**config.mk**
```make
export PLATFORM = asap7
export DESIGN_NAME = mux_share_arbiter
export DESIGN_NICKNAME = d
export VERILOG_FILES = /design/src/rtl/mux_share_arbiter_pkg.sv /design/src/rtl/mux_share_pick.sv /design/src/rtl/mux_share_arbiter.sv
export SDC_FILE = /design/constraint.sdc
export NUM_CORES = 1
export LEC_CHECK = 0
export BUFFER_PORTS_ARGS = -buffer_cell BUFx2_ASAP7_75t_R
export CAP_MARGIN = 15
export CORE_MARGIN = 1
export CORE_UTILIZATION = 45
export CORNER = WC
export DETAILED_ROUTE_END_ITERATION = 6
export GPL_ROUTABILITY_DRIVEN = 1
export PLACE_DENSITY = 0.67
export SLEW_MARGIN = 20
export SYNTH_ARGS = -nofsm -noshare
export SYNTH_HDL_FRONTEND = slang
export SYNTH_HIERARCHICAL = 1
export SYNTH_MINIMUM_KEEP_SIZE = 0
export SYNTH_SLANG_ARGS = --single-unit
```
**constraint.sdc**
```tcl
# times in ps, capacitances in fF
create_clock -name clk -period 625 [get_ports clk]
set_input_delay 31.25 -clock clk [delete_from_list [all_inputs] [get_ports clk]]
set_output_delay 31.25 -clock clk [all_outputs]
set_load 5 [all_outputs]
```
**src/rtl/mux_share_arbiter_pkg.sv**
```systemverilog
// ============================================================================
// Module  : mux_share_arbiter_pkg
// Brief   : Shared state encodings and width helpers for the mux-share
//           arbiter and its winner-pick sub-block.
// Revision: 1.0 - initial release
// ============================================================================
`default_nettype none

package mux_share_arbiter_pkg;

    // Arbiter FSM encodings.
    localparam logic [0:0] ST_IDLE = 1'b0;
    localparam logic [0:0] ST_OWN  = 1'b1;

    // Ceiling log2, usable in parameter and localparam expressions.
    function automatic int clog2(input int value);
        int r;
        r = 0;
        for (int i = 0; i < 32; i++) begin
            if ((1 << r) < value) begin
                r = r + 1;
            end
        end
        return r;
    endfunction

    // Index width for an N-entry select, never narrower than one bit.
    function automatic int idx_w(input int n);
        return (n < 2) ? 1 : clog2(n);
    endfunction

endpackage : mux_share_arbiter_pkg

`default_nettype wire

```
**src/rtl/mux_share_pick.sv**
```systemverilog
// ============================================================================
// Module  : mux_share_pick
// Brief   : Combinational winner pick. Scans req & mask starting at base and
//           wrapping round; returns the first hit and a found flag. Fixed
//           priority is obtained by tying base to zero.
// Revision: 1.0 - initial release
// ============================================================================
`default_nettype none

module mux_share_pick
    import mux_share_arbiter_pkg::*;
#(
    parameter int N  = 4,
    parameter int SW = idx_w(N)
) (
    input  logic [N-1:0]  req,
    input  logic [N-1:0]  mask,
    input  logic [SW-1:0] base,
    output logic [SW-1:0] winner,
    output logic          found
);

    logic [N-1:0]  cand;
    logic [SW-1:0] idx;

    assign cand = req & mask;

    // Walk offsets from farthest to nearest so the nearest hit to base is
    // the last one written and therefore wins.
    always_comb begin
        winner = '0;
        found  = 1'b0;
        idx    = '0;
        for (int off = N - 1; off >= 0; off--) begin
            idx = SW'((int'(base) + off) % N);
            if (cand[idx]) begin
                winner = idx;
                found  = 1'b1;
            end
        end
    end

endmodule : mux_share_pick

`default_nettype wire

```
**src/rtl/mux_share_arbiter.sv**
```systemverilog
// ============================================================================
// Module  : mux_share_arbiter
// Brief   : Shares one registered N:1 W-bit mux path between N requesters
//           with a req/gnt handshake. The owner keeps the grant while it
//           holds req, but is forced off after MAX_HOLD cycles when others
//           are waiting. Handover between owners has no idle bubble.
// Options : MUX_SHARE_ARB_FIXED_PRIO_EN - lowest-index requester wins
//           instead of round-robin; pointer register removed.
// Revision: 1.0 - initial release
// ============================================================================
`default_nettype none

module mux_share_arbiter
    import mux_share_arbiter_pkg::*;
#(
    parameter int N        = 4,
    parameter int W        = 2,
    parameter int MAX_HOLD = 8
) (
    input  logic                 clk,
    input  logic                 rst_n,
    input  logic [N-1:0]         req,
    input  logic [N*W-1:0]       din,
    output logic [N-1:0]         gnt,
    output logic [idx_w(N)-1:0]  sel,
    output logic                 busy,
    output logic [W-1:0]         dout,
    output logic                 dout_valid
);

    localparam int SW = idx_w(N);
    localparam int HW = clog2(MAX_HOLD + 1);

    // ------------------------------------------------------------------
    // State
    // ------------------------------------------------------------------
    logic [0:0]    state;
    logic [HW-1:0] hold;

    logic [0:0]    state_nxt;
    logic [N-1:0]  gnt_nxt;
    logic [SW-1:0] sel_nxt;
    logic          busy_nxt;
    logic [HW-1:0] hold_nxt;
    logic          grant_new;

    // ------------------------------------------------------------------
    // Arbitration inputs
    // ------------------------------------------------------------------
    logic          owner_req;
    logic          others_pending;
    logic          hold_max;
    logic [N-1:0]  pick_mask;
    logic [SW-1:0] pick_base;
    logic [SW-1:0] win;
    logic          found;

    // The owner's own req is still high during a forced release, so it must
    // be masked; when the owner dropped req the mask is harmless, and in
    // IDLE gnt is zero so every requester is eligible.
    assign owner_req      = |(req & gnt);
    assign others_pending = |(req & ~gnt);
    assign hold_max       = (hold >= HW'(MAX_HOLD));
    assign pick_mask      = ~gnt;

    mux_share_pick #(
        .N  (N),
        .SW (SW)
    ) u_pick (
        .req    (req),
        .mask   (pick_mask),
        .base   (pick_base),
        .winner (win),
        .found  (found)
    );

`ifdef MUX_SHARE_ARB_FIXED_PRIO_EN
    // Scanning from index 0 gives lowest-index priority.
    assign pick_base = '0;
`else
    logic [SW-1:0] ptr;

    // Round-robin pointer moves to the slot after each new winner.
    always_ff @(posedge clk or negedge rst_n) begin
        if (!rst_n) begin
            ptr <= '0;
        end else if (grant_new) begin
            ptr <= (win == SW'(N - 1)) ? '0 : (win + SW'(1));
        end
    end

    assign pick_base = ptr;
`endif

    // Next-state decision: start, keep, hand over, or go idle.
    always_comb begin
        state_nxt = state;
        gnt_nxt   = gnt;
        sel_nxt   = sel;
        busy_nxt  = busy;
        hold_nxt  = hold;
        grant_new = 1'b0;

        case (state)
            ST_IDLE: begin
                if (found) begin
                    grant_new = 1'b1;
                end
            end

            ST_OWN: begin
                // A dropped owner takes precedence over expiry, so a
                // simultaneous drop and expiry is just a normal drop.
                if (!owner_req || (others_pending && hold_max)) begin
                    if (found) begin
                        grant_new = 1'b1;
                    end else begin
                        state_nxt = ST_IDLE;
                        gnt_nxt   = '0;
                        sel_nxt   = '0;
                        busy_nxt  = 1'b0;
                        hold_nxt  = '0;
                    end
                end else if (!hold_max) begin
                    hold_nxt = hold + HW'(1);
                end
            end

            default: begin
                state_nxt = ST_IDLE;
                gnt_nxt   = '0;
                sel_nxt   = '0;
                busy_nxt  = 1'b0;
                hold_nxt  = '0;
            end
        endcase

        if (grant_new) begin
            state_nxt = ST_OWN;
            gnt_nxt   = N'(1) << win;
            sel_nxt   = win;
            busy_nxt  = 1'b1;
            hold_nxt  = HW'(1);
        end
    end

    // Grant-side registers.
    always_ff @(posedge clk or negedge rst_n) begin
        if (!rst_n) begin
            state <= ST_IDLE;
            gnt   <= '0;
            sel   <= '0;
            busy  <= 1'b0;
            hold  <= '0;
        end else begin
            state <= state_nxt;
            gnt   <= gnt_nxt;
            sel   <= sel_nxt;
            busy  <= busy_nxt;
            hold  <= hold_nxt;
        end
    end

    // ------------------------------------------------------------------
    // Data path: one cycle behind the grant
    // ------------------------------------------------------------------
    logic [W-1:0] din_arr [N];

    for (genvar i = 0; i < N; i++) begin : g_unpack
        assign din_arr[i] = din[i*W +: W];
    end

    // Capture the owner's data while busy; dout holds when the grant ends.
    always_ff @(posedge clk or negedge rst_n) begin
        if (!rst_n) begin
            dout       <= '0;
            dout_valid <= 1'b0;
        end else begin
            if (busy) begin
                dout <= din_arr[sel];
            end
            dout_valid <= busy;
        end
    end

endmodule : mux_share_arbiter

`default_nettype wire

```
# --- Word level (Yosys, flattened, before mapping) ---
# Index checks and enable logic that the tools add are counted.
word_totals:
  output_inout_bits: 10
  register_bits: 17
  elab_cells: 80
  in_bits: 14
op_classes:
  muxes: 42
  shift: 1
  reduce_logical: 9
  order_cmp: 6
  bitwise_logic: 5
  n_addsub: 5
  eq_ne: 4
op_table:
  columns: ["op", "n"]
  rows:
  - ["$mux W4", 8]
  - ["$mux W2", 11]
  - ["$mux W1", 17]
  - ["$lt A2 B3 Y1 const B", 4]
  - ["$and A4 B4 Y4", 2]
  - ["$bmux W1 S2", 4]
  - ["$reduce_or A4 Y1", 2]
  - ["$reduce_and A3 Y1", 2]
  - ["$add A2 B1 Y2 const B", 2]
  - ["$add A2 B2 Y2 const B", 2]
  - ["$add A4 B1 Y4 const B", 1]
  - ["$bmux W2 S2", 1]
  - ["$ge A4 B4 Y1 const B", 1]
  - ["$not A4 Y4", 1]
  - ["$reduce_bool A2 Y1", 2]
  - ["$shl A1 B2 Y4 const A", 1]
  - ["$ge A3 B3 Y1 const B", 1]
  - ["$ne A3 B2 Y1 const B", 1]
  - ["$ne A3 B3 Y1 const B", 1]
  - ["$not A2 Y3", 1]
  - ["$eq A2 B2 Y1 const B", 1]
  - ["$ne A2 B2 Y1 const B", 1]
  - ["$pmux W1 S2", 1]
  - ["$logic_and A1 B1 Y1", 1]
  - ["other kinds (3)", 3]

# --- Logic depth before layout (Yosys ltp) ---
# Gate-level depths: netlist of run 1.
depth:
  word_depth: 13
  mapped_depth: 8

# --- Hierarchy ---
# The synthesis of run 1 kept the hierarchy.
modules_own_cells:
  columns: ["mod", "cells_per_inst", "instances", "area_each_um2"]
  rows:
  - ["mux_share_arbiter", 101, 1, 14.201]
  - ["mux_share_pick", 20, 1, 1.954]

# --- Worst setup path before layout of run 1 ---
# Ideal clock, no wire load.
synth_path:
  path_kind: "reg2reg"
  startpoint: "register gnt[3]"
  endpoint: "register gnt[1]"
  required_time_ps: 592.0
  stages_incl_launch_ff: 9
  setup_slack_ps: 173.5
  arrival_time_ps: 418.5
  path_cell_list: "DFFASRHQNx1 > AND2x2 > AO21x1 > AO221x1 > INVx1 > AND2x2 > OR2x6 > AO32x1 > BUFx3"
synth_between:
  elab_chain_len: 13
  word_cells_on_any_way: 33
  classes_between: "eq/ne: 1; shift: 1; mux: 20; bitwise: 3; reduce/logical: 8"
synth_rtl:
  columns: ["element", "line", "text"]
  rows:
  - ["start: declaration", "mux_share_arbiter.sv:24", "output logic [N-1:0] gnt,"]
  - ["start signal: assignment", "mux_share_arbiter.sv:157", "gnt <= gnt_nxt;"]
  - ["$not A4 Y4 *", "mux_share_arbiter.sv:64", "assign pick_mask = ~gnt;"]
  - ["$and A4 B4 Y4 *", "mux_share_pick.sv:26", "assign cand = req & mask;"]
  - ["$bmux W1 S2", "mux_share_pick.sv:36", "if (cand[idx]) begin"]
  - ["$mux W1 (implied by the code)", "mux_share_pick.sv:36", null]
  - ["$mux W1 (3 in a row)", "mux_share_pick.sv:36", null]
  - ["$mux W1 *", "mux_share_pick.sv:36", null]
  - ["net found", "mux_share_arbiter.sv:56", "logic found;"]
  - ["$mux W1", "mux_share_arbiter.sv:106, mux_share_arbiter.sv:115", null]
  - ["$mux W1", "mux_share_arbiter.sv:114", "if (!owner_req || (others_pending && hold_max)) begin"]
  - ["$pmux W1 S2", "mux_share_arbiter.sv:104", "case (state)"]
  - ["$ne A2 B2 Y1 (no line) / $reduce_bool A2 Y1 (equally long branches)", null, null]
  - ["$reduce_and A3 Y1 (no line)", null, null]
# Mark *: on every way through the listed nets, which the timed path passes. The rest lies on a longest branch. The select of a mux whose other input is x is not followed.
# A chain may end at the register's enable or synchronous reset.

# --- Final worst setup path of run 1 ---
layout_path:
  startpoint: "register gnt[3]"
  endpoint: "register gnt[2]"
# The elaborated chain is that of the path after synthesis.

==> results of run 1 <==
## where the power goes
part           switching, uW  total [uW]  leakage [uW]  internal, uW
clock                   8.75        13.3       0.00424          4.54
combinational           49.1        92.9         0.132          43.7
sequential              8.50        47.1        0.0400          38.5
total                   66.4         153         0.176          86.7
## state kept, by name, indices dropped and copies added (netlist names)
name	cells
sel	2
pick_base	2
state	1
gnt	4
hold	4
dout	2
busy	1
dout_valid	1
## synth_stat cells, types with 4 or more instances
cell | number | area share (%)
BUFx3 | 4 | 2.2
INVx1 | 18 | 4.9
OR2x2 | 6 | 3.2
AO32x1 | 7 | 5.1
AND2x2 | 6 | 3.2
OA21x2 | 5 | 3.2
OR3x1 | 4 | 2.2
OA211x2 | 6 | 4.3
AO21x1 | 12 | 6.5
DFFASRHQNx1 | 17 | 40
## cell usage in the layout, fill, tap and decap left out, drive strengths merged, types with 2 or more instances in the layout
master	n
AO32	7
NOR2	4
BUF	28
AND2	6
XNOR2	2
AOI21	2
OAI21	2
TIEHI	17
AO221	2
OA21	5
NAND2	4
AO21	12
OR2	7
AO22	6
OR3	4
INV	23
OA211	6
DFFASRHQN	17
## per-layer routing
| metal | GRT usage [%] | share of wire (%) |
|---|---|---|
| M2 | 12.1 | 37 |
| M5 | 3.05 | 5.2 |
| M3 | 11.5 | 49 |
| M7 | 0 | 0 |
| M4 | 1.58 | 7.6 |
| M6 | 0 | 0 |
## area by class of cell
class | instances | area share, %
multi-input cells | 74 | 40.8
flip-flops and latches | 17 | 32.9
well taps | 42 | 6.26
tie cells | 17 | 3.80
repair buffers | 25 | 9.31
clock inverters | 1 | 0.447
inverters | 22 | 5.29
clock buffers | 3 | 1.12
## worst max-delay path: stages (launching register included)
cell	delay, ps
DFFASRHQNx1	113
AND2x2	51
AO21x1	39
AO221x1	56
INVx1	49
AND2x2	52
OR2x6	36
AO32x1	37
## worst max-delay path by stage
stage	startpoint	end	depth (start not counted)
floorplan	gnt[3]	gnt[1]	8
CTS	gnt[3]	gnt[2]	7
finish	gnt[3]	gnt[2]	7
global route	gnt[3]	gnt[2]	7
detailed placement	gnt[3]	gnt[2]	7
global placement	gnt[3]	gnt[3]	7
## through the flow
| step | total power, uW | std cells |
|---|---|---|
| after floorplan | 132 | 137 |
| after global placement | 140 | 195 |
| after detailed placement | 141 | 195 |
| after CTS | 154 | 201 |
| after global routing | 160 | 201 |
| final | 153 | 201 |
## kinds of logic (layout without fill, tap and decap cells)
group                  count (synthesis)  count (layout)  share of synthesized area, %
AO/OA/AOI/OAI                         44              44                          30.9
buffers and inverters                 29              51                          10.4
AND/OR/NAND/NOR                       28              28                          16.6
flip-flops                            17              17                          39.9
XOR/XNOR                               2               2                          1.99
other                                  1              17                         0.271
==> impl_summary.md, run 1 <==
Synthesis
The synthesized instance count is 121. The async set or reset register ratio after synthesis is 100%. The post-synthesis instance area is 16.2 sq um. For this run, the leading register cell type out of synthesis is DFFASRHQNx1.

The synthesized design contains 17 register bits. Yosys printed 33 warnings. A synthesized cell averages 0.134 sq um.

The netlist uses 31 different library cells. Sequential cells were found to cover 39.9% of the synthesized design area.

Floorplanning
The core region is 33.7 sq um. The die covers 63.9 sq um. The die is 7.99 microns tall. Once the floorplan was initialized, standard cells occupied 48.0% of the core. For this design the top-level I/O count stands at 24.

The die boundary width is 7.99 microns. The initialized floorplan defines 21 standard-cell rows.

Timing
For this run, the top clock speed supported by timing is 2180 MHz. The count of endpoints failing setup in the final report is 0. For the final routed database, the setup TNS stands at 0 ps. The final clock skew is 6.68 ps. The post-route fraction of the period consumed by the critical path is 73.4%.

Across all setup checks in the final design, the least slack found is 166 ps. The final number of hold-violating endpoints is 0. The total count of max-transition violations in the final report is 0. The headroom to the max-slew limit is 63.7%. Setup repair after global routing left no endpoint under its margin.

The minimum period implied by the final worst setup slack is 459 ps. At the pin with the least slew margin, the transition time is 116 ps. The worst hold slack after final layout is 10.5 ps.

Route
The length of the first detailed-routing pass in iterations is 2. In the routed layout, each cell is associated on average with a via count of 6.01. Dividing the detail-routed wire length by the instance count gives 1.44 microns. The DRC violation count after routing is 0. The M3 wire length is 142 microns. The number of vias after detailed routing is 1209. The count of nets left with antenna violations once routing finished came out at 0.

The violation count after the first detailed-routing iteration is 38. Wires add up to 289 microns. The total routed wire length on the M2 layer is 108 microns. The routed design uses 22 microns of M4 wire.

Cells and area
The finished cells cover 19.6 sq um. The final layout contains 174 nets. In the final layout, the share of cells above drive strength 1 is 40.9%. In the final layout, the multi-input gates occupy 7.99 sq um. The repair_antennas step left the layout with diodes totalling 0. The register area is 6.44 sq um. Compared with the post-synthesis result, the final layout area differs by 21.1%. The end-of-flow core utilization is 58.1%. The layout filler cell count is 186.

Clock network
The clock reaches the later pin of the worst-skew pair after 68 ps. The tree built by TritonCTS fans out to 17 sinks. The TritonCTS clock tree is done.

The post-cts resize count is 0. After clock tree synthesis, the clock-pin slew on the worst setup and hold paths is 53 ps. In this run, CTS created clock tree buffers numbering 3.

The longest clock path from root to sink contains 2 buffers. CTS placed an instance of BUFx2 at the clock tree root. The count of hold buffers inserted by post-cts repair is 2. In this run the number of H-tree levels came out at 1. The total setup buffers inserted after CTS is 0.

Setup path
In this run the critical register-to-register path is captured at gnt[2]. The sort of element at the end of the critical path is a flop. The worst register-to-register path begins at gnt[3]. Data arrives at the worst endpoint at 502 ps. The highest fanout seen on the critical path is 7.

The element type at the critical path start is a flop. The worst reg-to-reg path cell count is 7. STA puts the critical path data required time at 668 ps.

The path type of the worst setup path is flop to flop. The worst-case register-to-register setup slack is 166 ps.

Placed design
The count of buffers added on input and output ports is 23. Before CTS, the worst setup slack after placement is 175 ps. Detailed placement ended at an HPWL of 232 microns. The placed instance area is 19.1 sq um. At the end of routability-driven placement, the weighted congestion stood at 0.492.

Status
The flow ran to the end, and the final reports show no timing, DRC or antenna violations.

Global route
The first global-routing pass estimated 488 microns of wire. For this run the aggregate overflow at the end of global routing stands at 0. The largest net degree at the start of global routing is 18. The number of global-route vias before repair came to 1158. The aggregate global-route resource usage is 5.73%.

Pwr
The standby leakage power is 0.176 uW. VDD sags by at most 1660 uV. The areal power density over the cells is 7830 nW/um^2.

Worst hold path
The worst hold path belongs to the class input pin to asynchronous set/reset pin.

Run
The max-cap violation count is 0.
Note: power is estimated with default switching activity, not from simulation.
==> run 2: changes to the inputs <==
==> constraint.sdc (replaced) <==
# times in ps, capacitances in fF
create_clock -name clk -period 445 [get_ports clk]
set_input_delay 22.25 -clock clk [delete_from_list [all_inputs] [get_ports clk]]
set_output_delay 22.25 -clock clk [all_outputs]
set_load 5 [all_outputs]
==> impl_summary.md, run 2 (synthesis gave the netlist of run 1 again) <==
Setup path
The critical path starts at gnt[0]. The number of buffer and inverter instances along the worst setup path was 0 (-1). The data required time of the critical path is 492 ps (-177 ps).

The worst setup path is of the flop to flop kind. The data arrival time of the critical path is 466 ps (-36 ps). The highest fanout seen on the critical path was 6 (-1). Traced cell by cell, the critical path runs through NAND2x2, OR2x2, AO33x2, AO221x1, XNOR2x2, AOI21x1. The critical path ends at pick_base[1]. The end of the worst register-to-register path is pick_base[1]. The sort of element at the end of the critical path is a flop.

The biggest cell delay along the critical path came to 136 ps (+23 ps). The worst reg-to-reg path cell count is 6 (-1). The number of stages on the worst setup path is 6 (-1).

The launching point of the worst reg2reg path is gnt[0]. Grouping stages by cell kind, the critical path spends the most delay in flip-flops. Among all stages on the critical path, the largest delay is contributed by DFFASRHQNx1.

The worst-case register-to-register setup slack is 25 ps (-141 ps). The element type at the critical path start is a flop.

Clock network
The TritonCTS clock tree is done. The post-CTS clock slew at the launch and capture registers of the worst setup and hold paths is 51 ps (-2 ps). The total setup buffers inserted after CTS was 0 (unchanged).

The number of clock sinks seen by CTS is 17 (unchanged). The deepest level of the CTS H-tree is 1 (unchanged). The tree is rooted in a BUFx2. The post-cts resize count came to 0 (unchanged). The number of buffers added by the clock tree synthesis step is 3 (unchanged). The buffer levels on the longest clock path came to 2 (unchanged). The clock insertion delay at the later pin of the skew report is 67 ps (about the same).

Timing
The slew at the pin closest to its max-slew limit is 113 ps (-3.09 ps). The final number of hold-violating endpoints was 0 (unchanged). The worst hold slack after final layout is 2.90 ps (-7.57 ps).

The post-route fraction of the period consumed by the critical path is 94.3% (+21 points). The count of endpoints failing setup in the final report is 0 (unchanged). The maximum achievable frequency was 2380 MHz (+9.3%). The total negative slack for setup checks came to 0 ps (unchanged). The final clock skew was 5.79 ps (-0.887 ps).

The total count of max-transition violations in the final report was 0 (unchanged). Setup repair after global routing left no endpoint under its margin. The headroom to the max-slew limit is 64.7% (+0.96 points).

The minimum period implied by the final worst setup slack is 420 ps (-39.1 ps).

Route
The number of vias after detailed routing was 1234 (+2.1%). The mean routed wirelength per cell is 1.49 microns (+3.5%). The via count normalized by instance count is 6.08 (+1.1%).

The post-detailed-route count of antenna-violating nets was 0 (unchanged). The violation count after the first detailed-routing iteration was 6 (-84%). The length of the first detailed-routing pass in iterations was 3 (+1). The final wirelength is 302 microns (+4.5%). The DRC violation count after routing came to 0 (unchanged).

Status
The run finished with clean final reports.

Pwr
The peak supply drop is 2350 uV (+41%). The areal power density over the cells came to 11000 nW/um^2 (+40%). The standby leakage power was 0.180 uW (+2.0%).

Floorplanning
The die outline area is 63.9 sq um (unchanged). The initial core utilization is 48.0% (unchanged). The die boundary width was 7.99 microns (unchanged). The count of pins on the block boundary came to 24 (unchanged). The die boundary height is 7.99 microns (unchanged). The core footprint is 33.7 sq um (unchanged). The total number of placement rows is 21 (unchanged).

Cells and area
The total number of nets in the final design was 176 (+1.1%). The finished layout cell area is 19.7 sq um (+0.82%). The area growth from synthesis to layout is 22.1%.

The layout filler cell count is 198 (+6.5%). The final antenna diode count is 0 (unchanged). The largest registers in the layout are gnt x4, hold x4.

The most common cell after layout, fill and taps aside is BUFx2. The top cell types in the final layout, fill and taps aside, are BUFx2, INVx1, DFFASRHQNx1, TIEHIx1, AO21x1. The layout cell share with drive strength beyond 1 was 42.2% (+1.4 points).

Placed design
The count of buffers inserted at the top-level ports is 23 (unchanged). The placed instance area is 19.3 sq um (+0.84%). The routability congestion estimate from global placement came to 0.519 (+5.5%). The half-perimeter wire length of the detailed placement result is 239 microns (+3.2%).

Global route
The total congestion overflow after global routing is 0 (unchanged). The aggregate global-route resource usage is 6.00% (+0.27 points). The number of global-route vias before repair is 1207 (+4.2%).

The largest net degree at the start of global routing is 18 (unchanged). The first-pass GRT wire length was 503 microns (+3.1%).

Run
The max-cap violation count is 0 (unchanged).

Worst hold path
The kind of path behind the tightest hold check is input pin to asynchronous set/reset pin.
run 2: cell type report:
class | count | area, sq um | area share [%]
Tap cell | 42 | 1.22 | 6.21
Sequential cell | 17 | 6.44 | 32.7
Inverter | 22 | 1.05 | 5.32
Timing Repair Buffer | 27 | 1.97 | 9.98
Clock buffer | 3 | 0.219 | 1.11
Tie cell | 17 | 0.744 | 3.77
Multi-Input combinational cell | 74 | 7.99 | 40.5
Clock inverter | 1 | 0.0875 | 0.443
run 2: worst min path at each step:
stage / depth (start not counted) / end / slack (ps)
final: 3 / dout[1] / 3
after floorplan: 0 / busy / -6
after global routing: 3 / hold[2] / 3
after CTS: 3 / dout[0] / 4
after detailed placement: 1 / dout[0] / 45
after global placement: 1 / dout_valid / 44
run 2: what timing repair did:
| action | CTS | global route |
|---|---|---|
| setup endpoints to repair | 0 | 0 |
| hold endpoints to repair | 17 | 0 |
| hold buffers | 2 | 0 |
run 2: report_power, final:
| group | internal, uW | total (uW) | switching [uW] |
|---|---|---|---|
| clock | 6.38 | 18.6 | 12.2 |
| combinational | 62.1 | 132 | 70.1 |
| sequential | 54.1 | 65.4 | 11.2 |
run 2: per-stage QoR:
| stage | cells | total power (uW) | util, % | setup WS, ps |
|---|---|---|---|---|
| 2_1_floorplan | 137 | 186 | - | 11.5 |
| 3_3_place_gp | 197 | 197 | 57.2 | 33.6 |
| 3_5_place_dp | 197 | 199 | 57.2 | 27.0 |
| 4_1_cts | 203 | 217 | 58.6 | 25.9 |
| 5_1_grt | 203 | 225 | 58.6 | 15.3 |
| 6_report | 203 | 216 | 58.6 | 25.3 |
run 2: per-layer routing:
metal | vias up | track usage, % | wire length [microns]
M6 | 0 | 0 | 0
M3 | 76 | 12.4 | 150
M7 | - | 0 | 0
M1 | 482 | - | -
M5 | 0 | 3.25 | 18
M2 | 657 | 12.1 | 109
M4 | 19 | 1.65 | 25
run 2: tightest hold or removal path, cell delays in order:
cell   delay (ps)
BUFx2          19
BUFx2          23
BUFx2          62
==> run 3: changes to the inputs <==
--- a/config.mk
+++ b/config.mk
@@ -8,11 +8,11 @@
 export BUFFER_PORTS_ARGS = -buffer_cell BUFx2_ASAP7_75t_R
 export CAP_MARGIN = 15
 export CORE_MARGIN = 1
-export CORE_UTILIZATION = 45
+export CORE_UTILIZATION = 30
 export CORNER = WC
 export DETAILED_ROUTE_END_ITERATION = 6
 export GPL_ROUTABILITY_DRIVEN = 1
-export PLACE_DENSITY = 0.67
+export PLACE_DENSITY = 0.49
 export SLEW_MARGIN = 20
 export SYNTH_ARGS = -nofsm -noshare
 export SYNTH_HDL_FRONTEND = slang
==> impl_summary.md, run 3 (synthesis gave the netlist of run 1 again) <==
Timing
Setup repair after global routing left no endpoint under its margin. The worst hold slack after final layout was 3.63 ps (+0.725 ps). The slew at the pin closest to its max-slew limit came to 119 ps (+6.03 ps). The total count of max-transition violations in the final report is 0 (unchanged). The post-route fraction of the period consumed by the critical path is 96.4% (+2.1 points).

The final clock skew is 5.86 ps (+0.0686 ps). The final number of hold-violating endpoints is 0 (unchanged). The headroom to the max-slew limit was 62.8% (-1.9 points). The count of endpoints failing setup in the final report is 0 (unchanged). The maximum achievable frequency was 2330 MHz (-2.1%). The total negative slack for setup checks came to 0 ps (unchanged). The minimum period implied by the final worst setup slack is 429 ps (+9.14 ps).

Pwr
The sequential fraction of design power was 29.2% (-1.0 points). The switching power as a share of total power is 42.2% (-1.0 points). The overall power is 224 uW (+3.4%). The standby leakage power is 0.184 uW (+2.4%). The relative contribution of combinational cells to total power is 59.8% (-1.4 points). The switching power is 94.5 uW (+0.99%). The part of the power in the clock network came to 10.9% (+2.3 points).

The areal power density over the cells came to 11100 nW/um^2 (+0.97%). The peak supply drop is 1850 uV (-21%). The cell internal power dissipation is 129 uW (+5.3%).

Global route
The total congestion overflow after global routing is 0 (unchanged). The first-pass GRT wire length is 573 microns (+14%). The aggregate global-route resource usage came to 5.08% (-0.92 points). The largest net degree at the start of global routing is 18 (unchanged).

The number of global-route vias before repair was 1285 (+6.5%).

Setup path
The gate family responsible for the most delay along the worst path is flip-flops. The path type of the worst setup path is flop to flop. The number of buffer and inverter instances along the worst setup path is 0 (unchanged). STA classifies the critical path endpoint as a flop.

The highest fanout seen on the critical path was 6 (unchanged). Among all stages on the critical path, the largest delay is contributed by DFFASRHQNx1. The data arrival time of the critical path was 468 ps (+2 ps). The worst setup path is launched from a flop.

The critical path goes through NAND2x2, OR2x2, AO33x2, AO221x1, XNOR2x2, AOI21x1. The origin of the worst setup path is gnt[0]. The launching point of the worst reg2reg path is gnt[0].

The biggest cell delay along the critical path is 136 ps (about the same). The data required time of the critical path is 485 ps (-7 ps).

Run
The max-cap violation count came to 0 (unchanged).

Cells and area
The layout cell share with drive strength beyond 1 is 42.6% (+0.36 points). The largest registers in the layout are gnt x4, hold x4. The final antenna diode count came to 0 (unchanged).

The library cells used most frequently in the layout, excluding fill and tap cells, are BUFx2, INVx1, DFFASRHQNx1, TIEHIx1, AO21x1. Relative to the synthesized area, the layout overhead comes to 25.1%. The most common cell after layout, fill and taps aside is BUFx2.

The number of standard cells in the final layout excluding fillers is 214 (+5.4%). The total number of nets in the final design is 177 (+0.57%). The layout filler cell count came to 292 (+47%).

Route
The violation count after the first detailed-routing iteration was 26 (+20). The mean routed wirelength per cell is 1.58 microns (+6.2%). The DRC violation count after routing is 0 (unchanged). The post-detailed-route count of antenna-violating nets is 0 (unchanged). The via count normalized by instance count is 5.93 (-2.5%).

The length of the first detailed-routing pass in iterations is 2 (-1). The number of vias after detailed routing was 1268 (+2.8%). The final wirelength is 338 microns (+12%).

Clock network
The deepest level of the CTS H-tree is 1 (unchanged). The post-CTS clock slew at the launch and capture registers of the worst setup and hold paths was 49 ps (-2 ps). The post-cts resize count is 0 (unchanged). The clock insertion delay at the later pin of the skew report was 67 ps (about the same). The number of clock sinks seen by CTS is 17 (unchanged). The TritonCTS clock tree is done. Clock tree synthesis selected as its root buffer the cell BUFx2. The buffer levels on the longest clock path is 2 (unchanged). The number of buffers added by the clock tree synthesis step is 3 (unchanged).

Worst hold path
The tightest min-delay check is of the input pin to asynchronous set/reset pin type.

Placed design
The number of placed instances with taps included is 208 (+5.6%). The half-perimeter wire length of the detailed placement result came to 271 microns (+13%). The routability congestion estimate from global placement is 0.515 (-0.83%). The count of buffers inserted at the top-level ports is 23 (unchanged).

Floorplanning
The core footprint is 51.2 sq um (+52%). The die outline area is 87.2 sq um (+37%). The count of pins on the block boundary is 24 (unchanged). The initial core utilization came to 31.6% (-16 points). The total number of placement rows was 26 (+24%). The die boundary height was 9.34 microns (+17%). The die boundary width is 9.34 microns (+17%).

Status
The flow ran to the end, and the final reports show no timing, DRC or antenna violations.
[run 3: cell count changes in the layout (fill, tap and decap cells not counted), sizes merged]
cell | before | now
BUF | 30 | 32
INV | 23 | 22
[run 3: worst paths after layout]
check                               endpoint  slack [ps]  depth (start not counted)
worst max-delay path            pick_base[1]          16                          6
min in group clk                     dout[1]          33                          4
max in group asynchronous       pick_base[1]         403                          3
worst min-delay path                 hold[3]           4                          3
worst max register to register  pick_base[1]          16                          6
worst min register to register    dout_valid          98                          1
[run 3: layer usage]
layer,vias up,GRT usage [%],wire length (microns)
M6,0,0,0
M1,484,-,-
M3,71,10.4,165
M7,-,0,0
M2,689,10.4,132
M4,22,1.88,20
M5,2,2.15,19
[run 3: worst register-to-register path: stages (launching register included)]
cell         delay (ps)
DFFASRHQNx1         136
NAND2x2              33
OR2x2                34
AO33x2               40
AO221x1              71
XNOR2x2              70
AOI21x1              18
[run 3: layout make-up]
class                      count  area (sq um)  share of cell area, %
tap                           52          1.52                   7.50
multi-input combinational     74          7.99                   39.5
clock buffer                   4         0.423                   2.09
timing repair buffer          28          2.04                   10.1
inverter                      22          1.05                   5.19
tie                           17         0.744                   3.68
sequential                    17          6.44                   31.9
[run 3: power by group through the flow]
stage | clock network, uW | registers (uW) | logic [uW]
6_report | 24.4 | 65.5 | 134
4_1_cts | 24.9 | 65.5 | 135
5_1_grt | 26.4 | 66.6 | 141
2_1_floorplan | 0 | 65.2 | 121
3_3_place_gp | 0 | 66.2 | 132
3_5_place_dp | 0 | 66.6 | 134
[run 3: per-stage QoR]
| stage | instance area, sq um | setup WS, ps | utilization [%] |
|---|---|---|---|
| floorplan | 16.9 | 11.5 | - |
| global placement | 19.6 | 31.3 | 38.4 |
| detailed placement | 19.6 | 24.2 | 38.4 |
| CTS | 20.2 | 18.2 | 39.5 |
| global route | 20.2 | 3.44 | 39.5 |
| finish | 20.2 | 16.2 | 39.5 |
[run 3: what timing repair did]
action,in CTS,in global routing
setup buffers,0,0
endpoints found under the hold margin,17,0
hold buffers,2,0
endpoints found under the setup margin,0,0
